==> src/rtl/qam_demapper_if.sv <==
// qam_demapper_if: sample stream in, recovered symbol stream out.
// The slave side is the demapper; the master side feeds samples and
// consumes symbols.
interface qam_demapper_if;
  logic               demult_valid;
  logic signed [19:0] demult_i;
  logic signed [19:0] demult_q;
  logic               dout_valid;
  logic [3:0]         dout;
  logic               dout_ready;
  logic               overflow;

  modport master (
    output demult_valid, demult_i, demult_q, dout_ready,
    input  dout_valid, dout, overflow
  );

  modport slave (
    input  demult_valid, demult_i, demult_q, dout_ready,
    output dout_valid, dout, overflow
  );
endinterface

==> src/rtl/qam_demapper.sv <==
// qam_demapper: QAM-16 receive symbol recovery.
// Integrate-and-dump over 2^SPS_LOG2 valid samples per rail, four-level
// slicing, demapping to a 4-bit symbol, and a FWFT output FIFO with a
// sticky overflow flag.
// Build option: define QAM_DEMAP_GRAY_EN for Gray-coded levels; otherwise
// levels map to natural binary.
module qam_demapper #(
  parameter int SPS_LOG2   = 4,
  parameter int SKIP       = 0,
  parameter int THRESH     = 262144,
  parameter int FIFO_DEPTH = 4
) (
  input logic           axi_clk,
  input logic           axi_rstn,
  qam_demapper_if.slave bus
);

  localparam int ACC_W = 20 + SPS_LOG2;
  localparam int SPS   = 1 << SPS_LOG2;
  localparam int CNT_W = (SPS_LOG2 > 0) ? SPS_LOG2 : 1;
  localparam int AW    = (FIFO_DEPTH > 1) ? $clog2(FIFO_DEPTH) : 1;

  localparam logic signed [ACC_W-1:0] THRESH_POS = ACC_W'(THRESH);
  localparam logic signed [ACC_W-1:0] THRESH_NEG = -THRESH_POS;
  localparam logic [CNT_W-1:0]        LAST_SAMP  = CNT_W'(SPS - 1);
  localparam logic [15:0]             LAST_SKIP  = (SKIP > 0) ? 16'(SKIP - 1) : 16'd0;
  localparam bit                      NO_SKIP    = (SKIP == 0);
  localparam logic [AW:0]             FULL_CNT   = (AW + 1)'(FIFO_DEPTH);

`ifdef QAM_DEMAP_GRAY_EN
  localparam logic [1:0] CODE_M3 = 2'b00;
  localparam logic [1:0] CODE_M1 = 2'b01;
  localparam logic [1:0] CODE_P1 = 2'b11;
  localparam logic [1:0] CODE_P3 = 2'b10;
`else
  localparam logic [1:0] CODE_M3 = 2'b00;
  localparam logic [1:0] CODE_M1 = 2'b01;
  localparam logic [1:0] CODE_P1 = 2'b10;
  localparam logic [1:0] CODE_P3 = 2'b11;
`endif

  typedef enum logic [1:0] {
    ST_IDLE,
    ST_SKIP,
    ST_ACCUM
  } state_t;

  state_t                   state;
  logic [15:0]              skip_cnt;
  logic [CNT_W-1:0]         samp_cnt;
  logic signed [ACC_W-1:0]  acc_i;
  logic signed [ACC_W-1:0]  acc_q;
  logic                     sym_valid;
  logic [3:0]               sym_code;

  logic signed [ACC_W-1:0]  samp_i;
  logic signed [ACC_W-1:0]  samp_q;
  logic signed [ACC_W-1:0]  sum_i;
  logic signed [ACC_W-1:0]  sum_q;
  logic                     accept;
  logic                     last_samp;

  logic [3:0]               mem [FIFO_DEPTH];
  logic [AW-1:0]            wr_ptr;
  logic [AW-1:0]            rd_ptr;
  logic [AW:0]              count;
  logic                     full;
  logic                     pop;
  logic                     do_write;
  logic                     overflow_r;

  // Four-level decision on a completed symbol sum.
  function automatic logic [1:0] slice_rail(input logic signed [ACC_W-1:0] s);
    if (s < THRESH_NEG)      return CODE_M3;
    else if (s[ACC_W-1])     return CODE_M1;
    else if (s < THRESH_POS) return CODE_P1;
    else                     return CODE_P3;
  endfunction

  // Sign-extend the incoming samples and form the running sums; a sample is
  // integrated in ACCUM, or straight out of IDLE when no skip is configured.
  always_comb begin
    samp_i    = ACC_W'(bus.demult_i);
    samp_q    = ACC_W'(bus.demult_q);
    sum_i     = acc_i + samp_i;
    sum_q     = acc_q + samp_q;
    accept    = bus.demult_valid &&
                ((state == ST_ACCUM) || ((state == ST_IDLE) && NO_SKIP));
    last_samp = (samp_cnt == LAST_SAMP);
  end

  // Sequencer: skip alignment, integrate-and-dump, and registered slicing
  // of each completed symbol.
  always_ff @(posedge axi_clk or negedge axi_rstn) begin
    if (!axi_rstn) begin
      state     <= ST_IDLE;
      skip_cnt  <= '0;
      samp_cnt  <= '0;
      acc_i     <= '0;
      acc_q     <= '0;
      sym_valid <= 1'b0;
      sym_code  <= '0;
    end else begin
      sym_valid <= 1'b0;
      case (state)
        ST_IDLE, ST_SKIP: begin
          if (bus.demult_valid) begin
            if (NO_SKIP) begin
              state <= ST_ACCUM;
            end else begin
              skip_cnt <= skip_cnt + 16'd1;
              state    <= (skip_cnt == LAST_SKIP) ? ST_ACCUM : ST_SKIP;
            end
          end
        end
        ST_ACCUM: begin
        end
        default: state <= ST_IDLE;
      endcase

      if (accept) begin
        if (last_samp) begin
          sym_code  <= {slice_rail(sum_i), slice_rail(sum_q)};
          sym_valid <= 1'b1;
          acc_i     <= '0;
          acc_q     <= '0;
          samp_cnt  <= '0;
        end else begin
          acc_i     <= sum_i;
          acc_q     <= sum_q;
          samp_cnt  <= samp_cnt + 1'b1;
        end
      end
    end
  end

  // FIFO control: a push into a full FIFO is dropped unless a pop frees the
  // slot in the same cycle.
  always_comb begin
    full     = (count == FULL_CNT);
    pop      = (count != '0) && bus.dout_ready;
    do_write = sym_valid && (!full || pop);
  end

  // Symbol storage; contents are only meaningful between the pointers.
  always_ff @(posedge axi_clk) begin
    if (do_write) mem[wr_ptr] <= sym_code;
  end

  // Pointer, occupancy and sticky overflow bookkeeping.
  always_ff @(posedge axi_clk or negedge axi_rstn) begin
    if (!axi_rstn) begin
      wr_ptr     <= '0;
      rd_ptr     <= '0;
      count      <= '0;
      overflow_r <= 1'b0;
    end else begin
      if (do_write) wr_ptr <= wr_ptr + 1'b1;
      if (pop)      rd_ptr <= rd_ptr + 1'b1;
      case ({do_write, pop})
        2'b10:   count <= count + 1'b1;
        2'b01:   count <= count - 1'b1;
        default: count <= count;
      endcase
      if (sym_valid && full && !pop) overflow_r <= 1'b1;
    end
  end

  assign bus.dout_valid = (count != '0);
  assign bus.dout       = (count != '0) ? mem[rd_ptr] : 4'd0;
  assign bus.overflow   = overflow_r;

endmodule

==> src/flat_wrapper.sv <==
// flat-port wrapper written by rule: the top's interface ports become plain ports
module qam_demapper_flat 
#(
  parameter int SPS_LOG2   = 4,
  parameter int SKIP       = 0,
  parameter int THRESH     = 262144,
  parameter int FIFO_DEPTH = 4
)
  (axi_clk, axi_rstn, bus_demult_valid, bus_demult_i, bus_demult_q, bus_dout_ready, bus_dout_valid, bus_dout, bus_overflow);
  qam_demapper_if bus_i ();
  input logic axi_clk;
  input logic axi_rstn;
  input wire logic [$bits(bus_i.demult_valid)-1:0] bus_demult_valid;
  input wire logic [$bits(bus_i.demult_i)-1:0] bus_demult_i;
  input wire logic [$bits(bus_i.demult_q)-1:0] bus_demult_q;
  input wire logic [$bits(bus_i.dout_ready)-1:0] bus_dout_ready;
  output wire logic [$bits(bus_i.dout_valid)-1:0] bus_dout_valid;
  output wire logic [$bits(bus_i.dout)-1:0] bus_dout;
  output wire logic [$bits(bus_i.overflow)-1:0] bus_overflow;
  assign bus_i.demult_valid = bus_demult_valid;
  assign bus_i.demult_i = bus_demult_i;
  assign bus_i.demult_q = bus_demult_q;
  assign bus_i.dout_ready = bus_dout_ready;
  assign bus_dout_valid = bus_i.dout_valid;
  assign bus_dout = bus_i.dout;
  assign bus_overflow = bus_i.overflow;
  qam_demapper #(.SPS_LOG2(SPS_LOG2), .SKIP(SKIP), .THRESH(THRESH), .FIFO_DEPTH(FIFO_DEPTH)) u_core (.axi_clk(axi_clk), .axi_rstn(axi_rstn), .bus(bus_i));
endmodule
==> config.mk <==
export PLATFORM = ihp-sg13g2
export DESIGN_NAME = qam_demapper_flat
export DESIGN_NICKNAME = d
export VERILOG_FILES = /design/src/rtl/qam_demapper_if.sv /design/src/rtl/qam_demapper.sv /design/src/flat_wrapper.sv
export SDC_FILE = /design/constraint.sdc
export NUM_CORES = 1
export LEC_CHECK = 0
export ABC_CLOCK_PERIOD_IN_PS = 5900
export BUFFER_PORTS_ARGS = -buffer_cell sg13g2_buf_2
export CORE_AREA = 24 24 169 280
export CTS_CLUSTER_SIZE = 6
export DETAILED_ROUTE_END_ITERATION = 16
export DIE_AREA = 0 0 193 304
export GPL_TIMING_DRIVEN = 0
export PLACE_DENSITY = 0.45
export SLEW_MARGIN = 20
export SYNTH_ARGS = -nofsm -noshare
export SYNTH_HDL_FRONTEND = slang
export SYNTH_SLANG_ARGS = --single-unit
==> constraint.sdc <==
create_clock -name axi_clk -period 5.9 [get_ports axi_clk]
set_clock_uncertainty 0.2 [all_clocks]
set_input_delay 0.59 -clock axi_clk [delete_from_list [all_inputs] [get_ports axi_clk]]
set_output_delay 0.59 -clock axi_clk [all_outputs]
set_load 0.01 [all_outputs]
==> parameters.txt, run 1 <==
Parameter                              Value

Status
  Outcome ... complete, but fails checks
  Violated checks ... fanout limit

Global route
  Overall fraction of global-route tracks in use ... 5.89%
  Overflow left after global routing ... 0
  Wire length of the first global-routing pass ... 38,800 um
  Pin count of the biggest net entering global routing ... 17
  Vias in the first global route ... 5,587
  Initial antenna violation count ... 0

Setup path
  CP cell instances ... buf_2 > a21o_1 > a221oi_1 > buf_2 > or2_1 > a221oi_1 > buf_4 > a221oi_1 > buf_4 > a21oi_2 > o21ai_1 > nand2_2 > buf_8 > buf_1 > xnor2_1 > a221oi_1 > nor4_2 > or2_1 > a21oi_2
  Arrival time worst endpoint ... roughly 2.9 ns
  Largest driver fanout on the critical path ... 8
  Startpoint kind of the worst setup timing path ... input pin
  Crit Path Class ... in2reg
  Data required time of the critical path ... around 5.9 ns
  Most used cell along the critical path ... a221oi_1
  Critical path's largest stage delay ... approximately 0.23 ns
  Category of the worst setup path capture point ... register
  Highest-delay cell along the critical path ... a221oi_1

Placement
  Placed wire-length estimate after detailed placement ... around 20,000 um
  Number of placed cells counting well taps ... 866
  Global placer's final weighted congestion ... ~0.47
  Number of buffer cells added on primary ports ... 44

Logic synthesis
  Prevailing post-synth register cell ... dfrbpq_1
  Summed instance area of the synthesized netlist ... 0.0108 sq mm
  Mean instance size in the synthesized netlist ... approximately 14 sq um
  Synth cell count leaders ... 101 x o21ai_1, 81 x dfrbpq_1, 64 x nor2_1, 63 x nand2_1, 58 x a21oi_1
  Count of warnings emitted by yosys ... 1
  Number of library cell types mapped by synthesis ... 36
  Largest area contributor in the netlist ... dfrbpq_1
  Count leader, synth ... o21ai_1
  Number of cells produced by synthesis ... 773
  Area share of the largest cell type after synthesis ... between 30% and 40%
  Largest cells by area after synthesis ... dfrbpq_1 37%, o21ai_1 8.5%, xnor2_1 5.6%
  Flops & latches, synth ... 81
  Sequential cell area fraction in the yosys report ... 36.7%

STA
  Period utilisation layout ... between 40% and 50%
  Tightest Pin Transition ... between 0.4 and 0.5 ns
  Setup TNS after final layout ... 0 ns
  Clock period minus final worst setup slack ... slightly below 3 ns
  Number of failing hold endpoints at the final stage ... 0
  Max-fanout violation count ... 1
  Worst slew margin relative to its limit ... between 80 and 90%
  Max-slew violation total from the final report ... 0
  Final setup vio count ... 0
  Worst Hold Margin ... approximately 0.077 ns
  Max Clk Rate ... about 0.35 GHz
  Unrepaired setup endpoints after global routing ... false

Final layout
  Nets@finish ... between 900 and 1,000
  Number of non-filler instances in the completed layout ... between 800 and 900
  Number of inserted diodes ... 0
  Share of final-layout standard cells stronger than drive strength 1 ... ~8.5%
  Area added between synthesis and finish ... 14.7%

Clock tree
  Root Driver ... buf_8
  Worst-Skew Late Latency ... approximately 0.30 ns
  Number of hold buffers added after CTS ... 0
  Number of gates resized after CTS ... 0
  Clock sinks ... 81
  Clock-pin slew on the worst setup and hold paths ... 0.03 ns
  Number of clock buffers inserted by TritonCTS ... 17
  Setup repair bufs after CTS ... 0
  TritonCTS clock tree ... built
  Clk buf depth ... 2
  # H-tree levels ... 4

Floorplanning
  Number of rows created at floorplan ... 67
  Boundary pin count ... 50
  Die Outline Area ... just under 0.06 sq mm
  Effective utilization at floorplan ... between 20 and 30%
  DIE WIDTH ... 193 um
  Core Region ... ~0.037 sq mm
  Die Y-Extent ... approximately 300 um
  N_taps ... 0

Hold path
  Kind of path behind the tightest hold check ... reg2reg

Drt
  Remaining number of nets flagged by the antenna check after routing ... 0
  Drt total wl ... roughly 25,000 um
  Vias/cell ... just over 6
  DR vias ... around 5,600
  Number of DRC markers in iteration 0 ... 315
  # DRC ... 0
  Wirelength per Cell ... around 28 um
  Number of detailed-routing iterations run before antenna repair ... 4

Pwr
  Maximum vdd ir drop ... about 3.4 mV
  Leakage power figure ... ~1.6 uW
  Power per unit of standard cell area ... roughly 240 mW/mm^2

Job
  Max Cap Viol ... 0
-- path summary, 6_finish.rpt --
kind,start,to,slack [ns],cells past startpoint
max,bus_demult_q[0],u_core.sym_code[0]$_DFFE_PN0P_,3.01,19
min,u_core.bus.overflow$_DFFE_PN0P_,u_core.bus.overflow$_DFFE_PN0P_,0.08,2
max reg2reg,u_core.acc_q[0]$_DFFE_PN0P_,u_core.sym_code[0]$_DFFE_PN0P_,3.16,18
min reg2reg,u_core.bus.overflow$_DFFE_PN0P_,u_core.bus.overflow$_DFFE_PN0P_,0.08,2
max in group asynchronous,axi_rstn,u_core.samp_cnt[3]$_DFFE_PN0P_,4.13,5
min in group asynchronous,axi_rstn,u_core.acc_q[19]$_DFFE_PN0P_,0.45,2
-- per-layer routing --
metal	routed length, um	GRT usage (%)
Metal2	15300	16.6
Metal3	9120	7.72
Metal4	631	0.0968
Metal5	0	0
-- per-stage QoR --
step                      instance area (sq um)  setup WS [ns]  power, uW  util (%)
after floorplan                           10900           3.24       2050         -
after global placement                    11300           2.83       2290      30.8
after detailed placement                  11600           2.72       2310      31.5
after CTS                                 12400           3.04       2950      33.8
after global routing                      12400           2.83       3130      33.8
final                                     12400           3.01       2920      33.8
-- where the power goes --
group | total [uW] | internal, uW | switching [uW]
clock | 622 | 413 | 207
sequential | 1210 | 1090 | 122
combinational | 1090 | 493 | 594
total | 2920 | 2000 | 923
-- cell usage in the layout (no fill, tap or decap) --
cell type    n
o21ai_1    101
buf_1       81
dfrbpq_1    81
nor2_1      64
nand2_1     63
inv_1       60
a21oi_1     58
buf_2       49
xnor2_1     42
mux2_1      25
nand2b_1    24
nand3_1     23
and2_1      23
or3_1       20
nor3_1      18
or2_1       18
a21o_1      17
buf_16      16
tiehi       16
xor2_1      15
a221oi_1    14
a22oi_1     14
nor2b_1     11
nand4_1      9
nor4_1       7
and3_1       6
mux4_1       4
and4_1       4
nand3b_1     3
buf_4        2
a21oi_2      2
buf_8        2
nor2_2       2
nand2_2      1
or4_1        1
nor3_2       1
nor4_2       1
-- critical path, delay by kind of cell --
family / cells / cell delay [ns]
and+or+nand+nor: 4 / 0.38
xor gates and xnor gates: 1 / 0.16
buffers and inverters: 6 / 0.73
AOI/OAI and AO/OA: 8 / 1.02
-- sequential cells by signal, summed over array words and instances (netlist names) --
| name | flops |
|---|---|
| u_core.acc_i | 24 |
| u_core.bus.overflow | 1 |
| u_core.wr_ptr | 2 |
| u_core.samp_cnt | 4 |
| u_core.rd_ptr | 2 |
| u_core.count | 3 |
| u_core.acc_q | 24 |
| u_core.sym_code | 4 |
| u_core.sym_valid | 1 |
| u_core.mem | 16 |
-- cells by family (layout without fill, tap and decap cells) --
logic type | after synthesis | after routing | synth area share [%]
and+or+nand+nor | 299 | 299 | 24.7
AOI/OAI and AO/OA | 206 | 206 | 18.9
buffers and inverters | 100 | 210 | 6.33
DFF | 81 | 81 | 36.7
xor gates and xnor gates | 57 | 57 | 7.66
muxes | 29 | 29 | 5.61
other | 1 | 16 | 0.0672
-- area by class of cell --
cell class / count / area, sq um
inverters: 45 / 245
plain buffers: 55 / 439
multi-input cells: 591 / 6150
tie cells: 16 / 116
clock buffers: 17 / 749
fillers: 2487 / 24300
clock inverters: 15 / 81.6
flip-flops and latches: 81 / 3970
repair buffers: 78 / 646
Power figures use the tool's default switching activity.
==> run 2, diff against run 1 <==
--- a/config.mk
+++ b/config.mk
@@ -5,14 +5,14 @@
 export SDC_FILE = /design/constraint.sdc
 export NUM_CORES = 1
 export LEC_CHECK = 0
-export ABC_CLOCK_PERIOD_IN_PS = 5900
+export ABC_CLOCK_PERIOD_IN_PS = 2500
 export BUFFER_PORTS_ARGS = -buffer_cell sg13g2_buf_2
 export CORE_AREA = 24 24 169 280
 export CTS_CLUSTER_SIZE = 6
 export DETAILED_ROUTE_END_ITERATION = 16
 export DIE_AREA = 0 0 193 304
 export GPL_TIMING_DRIVEN = 0
-export PLACE_DENSITY = 0.45
+export PLACE_DENSITY = 0.47
 export SLEW_MARGIN = 20
 export SYNTH_ARGS = -nofsm -noshare
 export SYNTH_HDL_FRONTEND = slang
==> constraint.sdc (replaced) <==
create_clock -name axi_clk -period 2.5 [get_ports axi_clk]
set_clock_uncertainty 0.2 [all_clocks]
set_input_delay 0.25 -clock axi_clk [delete_from_list [all_inputs] [get_ports axi_clk]]
set_output_delay 0.25 -clock axi_clk [all_outputs]
set_load 0.01 [all_outputs]
==> parameters.txt, run 2 (synthesis gave the netlist of run 1 again) <==
Parameter                              Value

Status
  Outcome ... complete, but fails checks
  Violated checks ... fanout limit

Pwr
  Leakage power figure ... 1.54 uW
  Power per unit of standard cell area ... 556 mW/mm^2
  Maximum vdd ir drop ... around 13 mV

Drt
  Remaining number of nets flagged by the antenna check after routing ... 0
  # DRC ... 0
  Number of detailed-routing iterations run before antenna repair ... 4
  DR vias ... around 5,700
  Vias/cell ... 6.15
  Routed wire length on Metal3 ... 9300 um
  Drt total wl ... 24,800 um
  Wirelength per Cell ... 26.8 um
  Wire length the detailed router placed on Metal2 ... roughly 15,000 um
  Number of DRC markers in iteration 0 ... between 200 and 300
  Metal4 wirelength from detailed routing ... roughly 630 um

Setup path
  Arrival time worst endpoint ... ~2.4 ns
  Crit Path Class ... reg2reg
  Worst R2R Start ... u_core.acc_q[0]$_DFFE_PN0P_
  Largest driver fanout on the critical path ... 8
  Data required time of the critical path ... around 2.5 ns
  Category of the worst setup path capture point ... register
  Startpoint kind of the worst setup timing path ... register
  Launch point of the critical path ... u_core.acc_q[0]$_DFFE_PN0P_

Clock tree
  Clock sinks ... between 80 and 90
  Root Driver ... buf_8
  TritonCTS clock tree ... built
  # H-tree levels ... 4
  Worst-Skew Late Latency ... ~0.3 ns
  Clock-pin slew on the worst setup and hold paths ... approximately 0.030 ns
  Number of clock buffers inserted by TritonCTS ... 17
  Clk buf depth ... 2

STA
  Worst Hold Margin ... approximately 0.021 ns
  Worst slew margin relative to its limit ... between 80 and 90%
  Tightest Pin Transition ... roughly 0.44 ns
  Clock period minus final worst setup slack ... 2.39 ns
  Max-slew violation total from the final report ... 0
  Max-fanout violation count ... 1
  Unrepaired setup endpoints after global routing ... true
  Max Clk Rate ... 0.418 GHz
  Number of failing hold endpoints at the final stage ... 0
  Final setup vio count ... 0
  Period utilisation layout ... 95.7%

Global route
  Vias in the first global route ... ~5,600
  Initial antenna violation count ... 0
  Overall fraction of global-route tracks in use ... under 10%
  Pin count of the biggest net entering global routing ... 17
  Overflow left after global routing ... 0
  Wire length of the first global-routing pass ... ~38,000 um

Floorplanning
  Core Region ... 0.0367 sq mm
  DIE WIDTH ... roughly 190 um
  N_taps ... 0
  Number of rows created at floorplan ... between 60 and 70
  Effective utilization at floorplan ... between 20% and 30%
  Die Outline Area ... between 0.05 and 0.06 sq mm
  Die Y-Extent ... approximately 300 um
  Boundary pin count ... 50

Placement
  Placed wire-length estimate after detailed placement ... slightly below 20,000 um
  Dpl cell area ... roughly 0.012 sq mm
  Number of buffer cells added on primary ports ... between 40 and 50
  Number of placed cells counting well taps ... ~870
  Global placer's final weighted congestion ... about 0.48

Final layout
  Most frequent cells in the layout ... 103 x buf_1, 101 x o21ai_1, 74 x dfrbpq_1
  Registers with the most flip-flops ... u_core.acc_i x24, u_core.acc_q x24, u_core.mem x16
  Fill cell total of the finished layout ... 2,503
  Number of inserted diodes ... 0
  Footprint of the multi-input gates ... between 0.006 and 0.007 sq mm
  Most common cell after layout, fill and taps aside ... buf_1
  Area occupied by registers ... around 0.004 sq mm
  Number of non-filler instances in the completed layout ... 927
  Area added between synthesis and finish ... 17.8%
  Share of final-layout standard cells stronger than drive strength 1 ... between 10% and 20%
  Design Area, Final ... 0.0127 sq mm
  Nets@finish ... 958

Hold path
  Hold Startpoint ... bus_demult_i[0]
  Kind of path behind the tightest hold check ... in2reg

Job
  Max Cap Viol ... 0
## run 2: cell types whose count changed in the layout (fill, tap and decap cells not counted), sizes merged
cell         previous run  this run
buf                   150       176
dlygate4sd3             0         3
## run 2: layout make-up
| type | count | share of cell area (%) |
|---|---|---|
| multi-input combinational | 591 | 48.9 |
| sequential | 81 | 31.3 |
| timing repair buffer | 110 | 7.30 |
| clock buffer | 17 | 5.89 |
| buffer | 52 | 3.11 |
| inverter | 45 | 1.92 |
| tie | 16 | 0.912 |
| clock inverter | 15 | 0.642 |
## run 2: path summary, 6_finish.rpt
kind                                                   end  cells past startpoint  slack (ns)
min reg2reg                u_core.bus.overflow$_DFFE_PN0P_                      2        0.08
min                            u_core.acc_i[0]$_DFFE_PN0P_                      4        0.02
min in group asynchronous   u_core.sym_code[1]$_DFFE_PN0P_                      2        0.19
max                         u_core.sym_code[0]$_DFFE_PN0P_                     17        0.11
max in group asynchronous   u_core.samp_cnt[3]$_DFFE_PN0P_                      5        1.02
max reg2reg                 u_core.sym_code[0]$_DFFE_PN0P_                     17        0.11
## run 2: metal layers
layer | vias to the layer above | track usage (%) | part of all wire [%]
Metal5 | - | 0 | 0
Metal4 | 0 | 0.0819 | 2.5
Metal3 | 89 | 7.85 | 37
Metal2 | 2606 | 16.1 | 60
Metal1 | 3010 | - | -
## run 2: metrics by stage
stage          TNS, ns  setup WS, ns  power [uW]  utilization [%]
6_report             0         0.108        7070             34.7
5_1_grt        -0.0765       -0.0305        7540             34.7
4_1_cts              0      0.000931        7050             34.3
3_5_place_dp     -1.59        -0.290        5470             31.5
3_3_place_gp    -0.829        -0.229        5420             30.8
2_1_floorplan        0         0.181        4830                -
## run 2: critical path, cell delays in order (launching register included)
cell and delay (ns):
dfrbpq_2 0.19, a21o_1 0.12, a221oi_1 0.13, buf_2 0.12, buf_2 0.08, buf_2 0.07, o21ai_1 0.11, a21o_2 0.19
a21oi_2 0.08, a21oi_2 0.09, o21ai_1 0.14, nand2_2 0.09, buf_8 0.10, xnor2_1 0.10, a221oi_1 0.21, nor4_2 0.09
or2_1 0.12, a21oi_2 0.05
## run 2: where the power goes
group / total (uW) / internal [uW] / switching [uW]
clock network: 1470 / 976 / 493
registers: 2880 / 2590 / 289
logic: 2730 / 1250 / 1480
## run 2: what timing repair did
action	in CTS	in global routing
setup buffers	15	15
hold buffers	3	0
gates resized for setup	7	23
setup endpoints to repair	7	17
endpoints found under the hold margin	3	0
pin swaps	8	26
==> run 3, diff against run 2 <==
--- a/config.mk
+++ b/config.mk
@@ -5,14 +5,14 @@
 export SDC_FILE = /design/constraint.sdc
 export NUM_CORES = 1
 export LEC_CHECK = 0
-export ABC_CLOCK_PERIOD_IN_PS = 2500
+export ABC_CLOCK_PERIOD_IN_PS = 2400
 export BUFFER_PORTS_ARGS = -buffer_cell sg13g2_buf_2
 export CORE_AREA = 24 24 169 280
 export CTS_CLUSTER_SIZE = 6
 export DETAILED_ROUTE_END_ITERATION = 16
 export DIE_AREA = 0 0 193 304
 export GPL_TIMING_DRIVEN = 0
-export PLACE_DENSITY = 0.47
+export PLACE_DENSITY = 0.45
 export SLEW_MARGIN = 20
 export SYNTH_ARGS = -nofsm -noshare
 export SYNTH_HDL_FRONTEND = slang
==> constraint.sdc (replaced) <==
create_clock -name axi_clk -period 2.4 [get_ports axi_clk]
set_clock_uncertainty 0.2 [all_clocks]
set_input_delay 0.24 -clock axi_clk [delete_from_list [all_inputs] [get_ports axi_clk]]
set_output_delay 0.24 -clock axi_clk [all_outputs]
set_load 0.01 [all_outputs]
==> parameters.txt, run 3 (synthesis gave the netlist of run 1 again) <==
Parameter                              Value

Status
  Outcome ... complete, but fails checks
  Violated checks ... fanout limit, setup timing

STA
  Unrepaired setup endpoints after global routing ... true
  Worst Setup Slack, final ... -0.0307 ns
  Period utilisation layout ... 101%
  Clock period minus final worst setup slack ... 2.43 ns
  Tightest Pin Transition ... 0.429 ns
  Worst slew margin relative to its limit ... approximately 83%
  Max Clk Rate ... a little over 0.4 GHz
  Max-fanout violation count ... 1
  Final setup vio count ... 3
  Max-slew violation total from the final report ... 0
  Number of failing hold endpoints at the final stage ... 0

Floorplanning
  Die Y-Extent ... between 300 and 400 um
  Effective utilization at floorplan ... 29.4%
  Core Region ... about 0.037 sq mm
  DIE WIDTH ... 193 um
  Number of rows created at floorplan ... 67
  Die Outline Area ... around 0.059 sq mm
  N_taps ... 0
  Boundary pin count ... 50

Final layout
  Most frequent cells in the layout ... 112 x buf_1, 101 x o21ai_1, 74 x dfrbpq_1
  Most common cell after layout, fill and taps aside ... buf_1
  Number of non-filler instances in the completed layout ... between 900 and 1,000
  Nets@finish ... between 900 and 1,000
  Fill cell total of the finished layout ... about 2,500
  Area occupied by registers ... around 0.004 sq mm
  Number of inserted diodes ... 0
  Area added between synthesis and finish ... 18.9%
  Share of final-layout standard cells stronger than drive strength 1 ... between 10 and 15%
  Registers with the most flip-flops ... u_core.acc_i x24, u_core.acc_q x24, u_core.mem x16
  Footprint of the multi-input gates ... 0.00625 sq mm

Setup path
  Largest driver fanout on the critical path ... 8
  Category of the worst setup path capture point ... register
  Startpoint kind of the worst setup timing path ... register
  Crit Path Class ... reg2reg
  Data required time of the critical path ... around 2.4 ns
  CP cell instances ... a21o_1 > a221oi_1 > buf_2 > buf_1 > o21ai_1 > a21o_1 > a21oi_1 > a21oi_2 > o21ai_1 > nand2_2 > buf_16 > xnor2_1 > a221oi_1 > nor4_2 > or2_1 > a21oi_2
  Critical path's largest stage delay ... ~0.22 ns
  Highest-delay cell along the critical path ... a221oi_1
  Arrival time worst endpoint ... roughly 2.4 ns

Drt
  Drt total wl ... about 26,000 um
  Number of detailed-routing iterations run before antenna repair ... 4
  Number of DRC markers in iteration 0 ... roughly 310
  Vias/cell ... 6.10
  Wirelength per Cell ... ~27 um
  Remaining number of nets flagged by the antenna check after routing ... 0
  # DRC ... 0
  DR vias ... about 5,700

Pwr
  Maximum vdd ir drop ... slightly below 20 mV
  Leakage power figure ... about 1.5 uW
  Power per unit of standard cell area ... around 580 mW/mm^2
  Total power ... about 7400 uW

Global route
  Wire length of the first global-routing pass ... roughly 39,000 um
  Overflow left after global routing ... 0
  Pin count of the biggest net entering global routing ... 17
  Initial antenna violation count ... 0
  Overall fraction of global-route tracks in use ... under 10%
  Vias in the first global route ... 5,654

Clock tree
  Number of clock buffers inserted by TritonCTS ... 17
  Root Driver ... buf_8
  # H-tree levels ... 4
  Worst-Skew Late Latency ... around 0.30 ns
  Clk buf depth ... 2
  Clock sinks ... a little over 80
  Clock-pin slew on the worst setup and hold paths ... ~0.03 ns
  TritonCTS clock tree ... built

Placement
  Placed wire-length estimate after detailed placement ... just under 20,000 um
  Pre-CTS setup slack ... -0.434 ns
  Number of placed cells counting well taps ... 866
  Global placer's final weighted congestion ... 0.472
  Number of buffer cells added on primary ports ... 44

Job
  Max Cap Viol ... 0

Hold path
  Kind of path behind the tightest hold check ... in2reg
run 3: changes by cell type in the layout (fill, tap and decap cells not counted), sizes merged:
cell,before,now
buf,176,185
run 3: metal layers:
layer	part of all wire (%)	wire (um)	global-route usage (%)	up-vias
Metal5	0.0078	2	0	-
Metal1	-	-	-	3025
Metal2	60	15500	16.9	2564
Metal4	3.4	858	0.0521	2
Metal3	36	9230	7.75	119
run 3: per-stage QoR:
| stage | hold WS [ns] | util (%) | cell area [sq um] | TNS, ns |
|---|---|---|---|---|
| after detailed placement | 0.0725 | 31.5 | 11600 | -3.02 |
| final | 0.0316 | 35.0 | 12800 | -0.0603 |
| after global placement | 0.0685 | 30.8 | 11300 | -2.00 |
| after CTS | 0.00410 | 34.6 | 12700 | -0.0628 |
| after floorplan | 0.0692 | - | 10900 | 0 |
| after global routing | 0.0183 | 35.0 | 12800 | -1.92 |
run 3: layout make-up:
type,count,area share [%]
buffer,52,3.08
clock buffer,17,5.83
clock inverter,15,0.636
inverter,45,1.91
multi-input combinational,591,48.6
sequential,81,31.0
tie,16,0.904
timing repair buffer,119,8.02
run 3: path summary, 6_finish.rpt:
path / start / cells past startpoint / slack, ns / to
setup / recovery: u_core.acc_q[0]$_DFFE_PN0P_ / 16 / -0.03 / u_core.sym_code[0]$_DFFE_PN0P_
hold / removal: bus_demult_i[14] / 4 / 0.03 / u_core.acc_i[14]$_DFFE_PN0P_
setup reg to reg: u_core.acc_q[0]$_DFFE_PN0P_ / 16 / -0.03 / u_core.sym_code[0]$_DFFE_PN0P_
hold reg to reg: u_core.bus.overflow$_DFFE_PN0P_ / 2 / 0.08 / u_core.bus.overflow$_DFFE_PN0P_
max in group asynchronous: axi_rstn / 5 / 0.98 / u_core.samp_cnt[3]$_DFFE_PN0P_
min in group asynchronous: axi_rstn / 2 / 0.11 / u_core.acc_q[19]$_DFFE_PN0P_
run 3: timing repair:
item / in CTS / in global routing
endpoints found under the hold margin: 3 / 0
hold buffers: 3 / 0
pin swaps: 25 / 34
endpoints found under the setup margin: 14 / 19
resized for setup: 21 / 15
setup buffers: 28 / 17
run 3: critical path: cells and delay by family, from the launching register on:
| family | cells | cell delay [ns] |
|---|---|---|
| flops | 1 | 0.19 |
| buf+inv | 3 | 0.32 |
| compound gates | 9 | 1.19 |
| simple gates | 3 | 0.32 |
| xor+xnor | 1 | 0.10 |
run 3: power by group:
part	internal (uW)	total (uW)	switching [uW]
clock network	1020	1530	513
registers	2700	2990	297
logic	1360	2910	1550
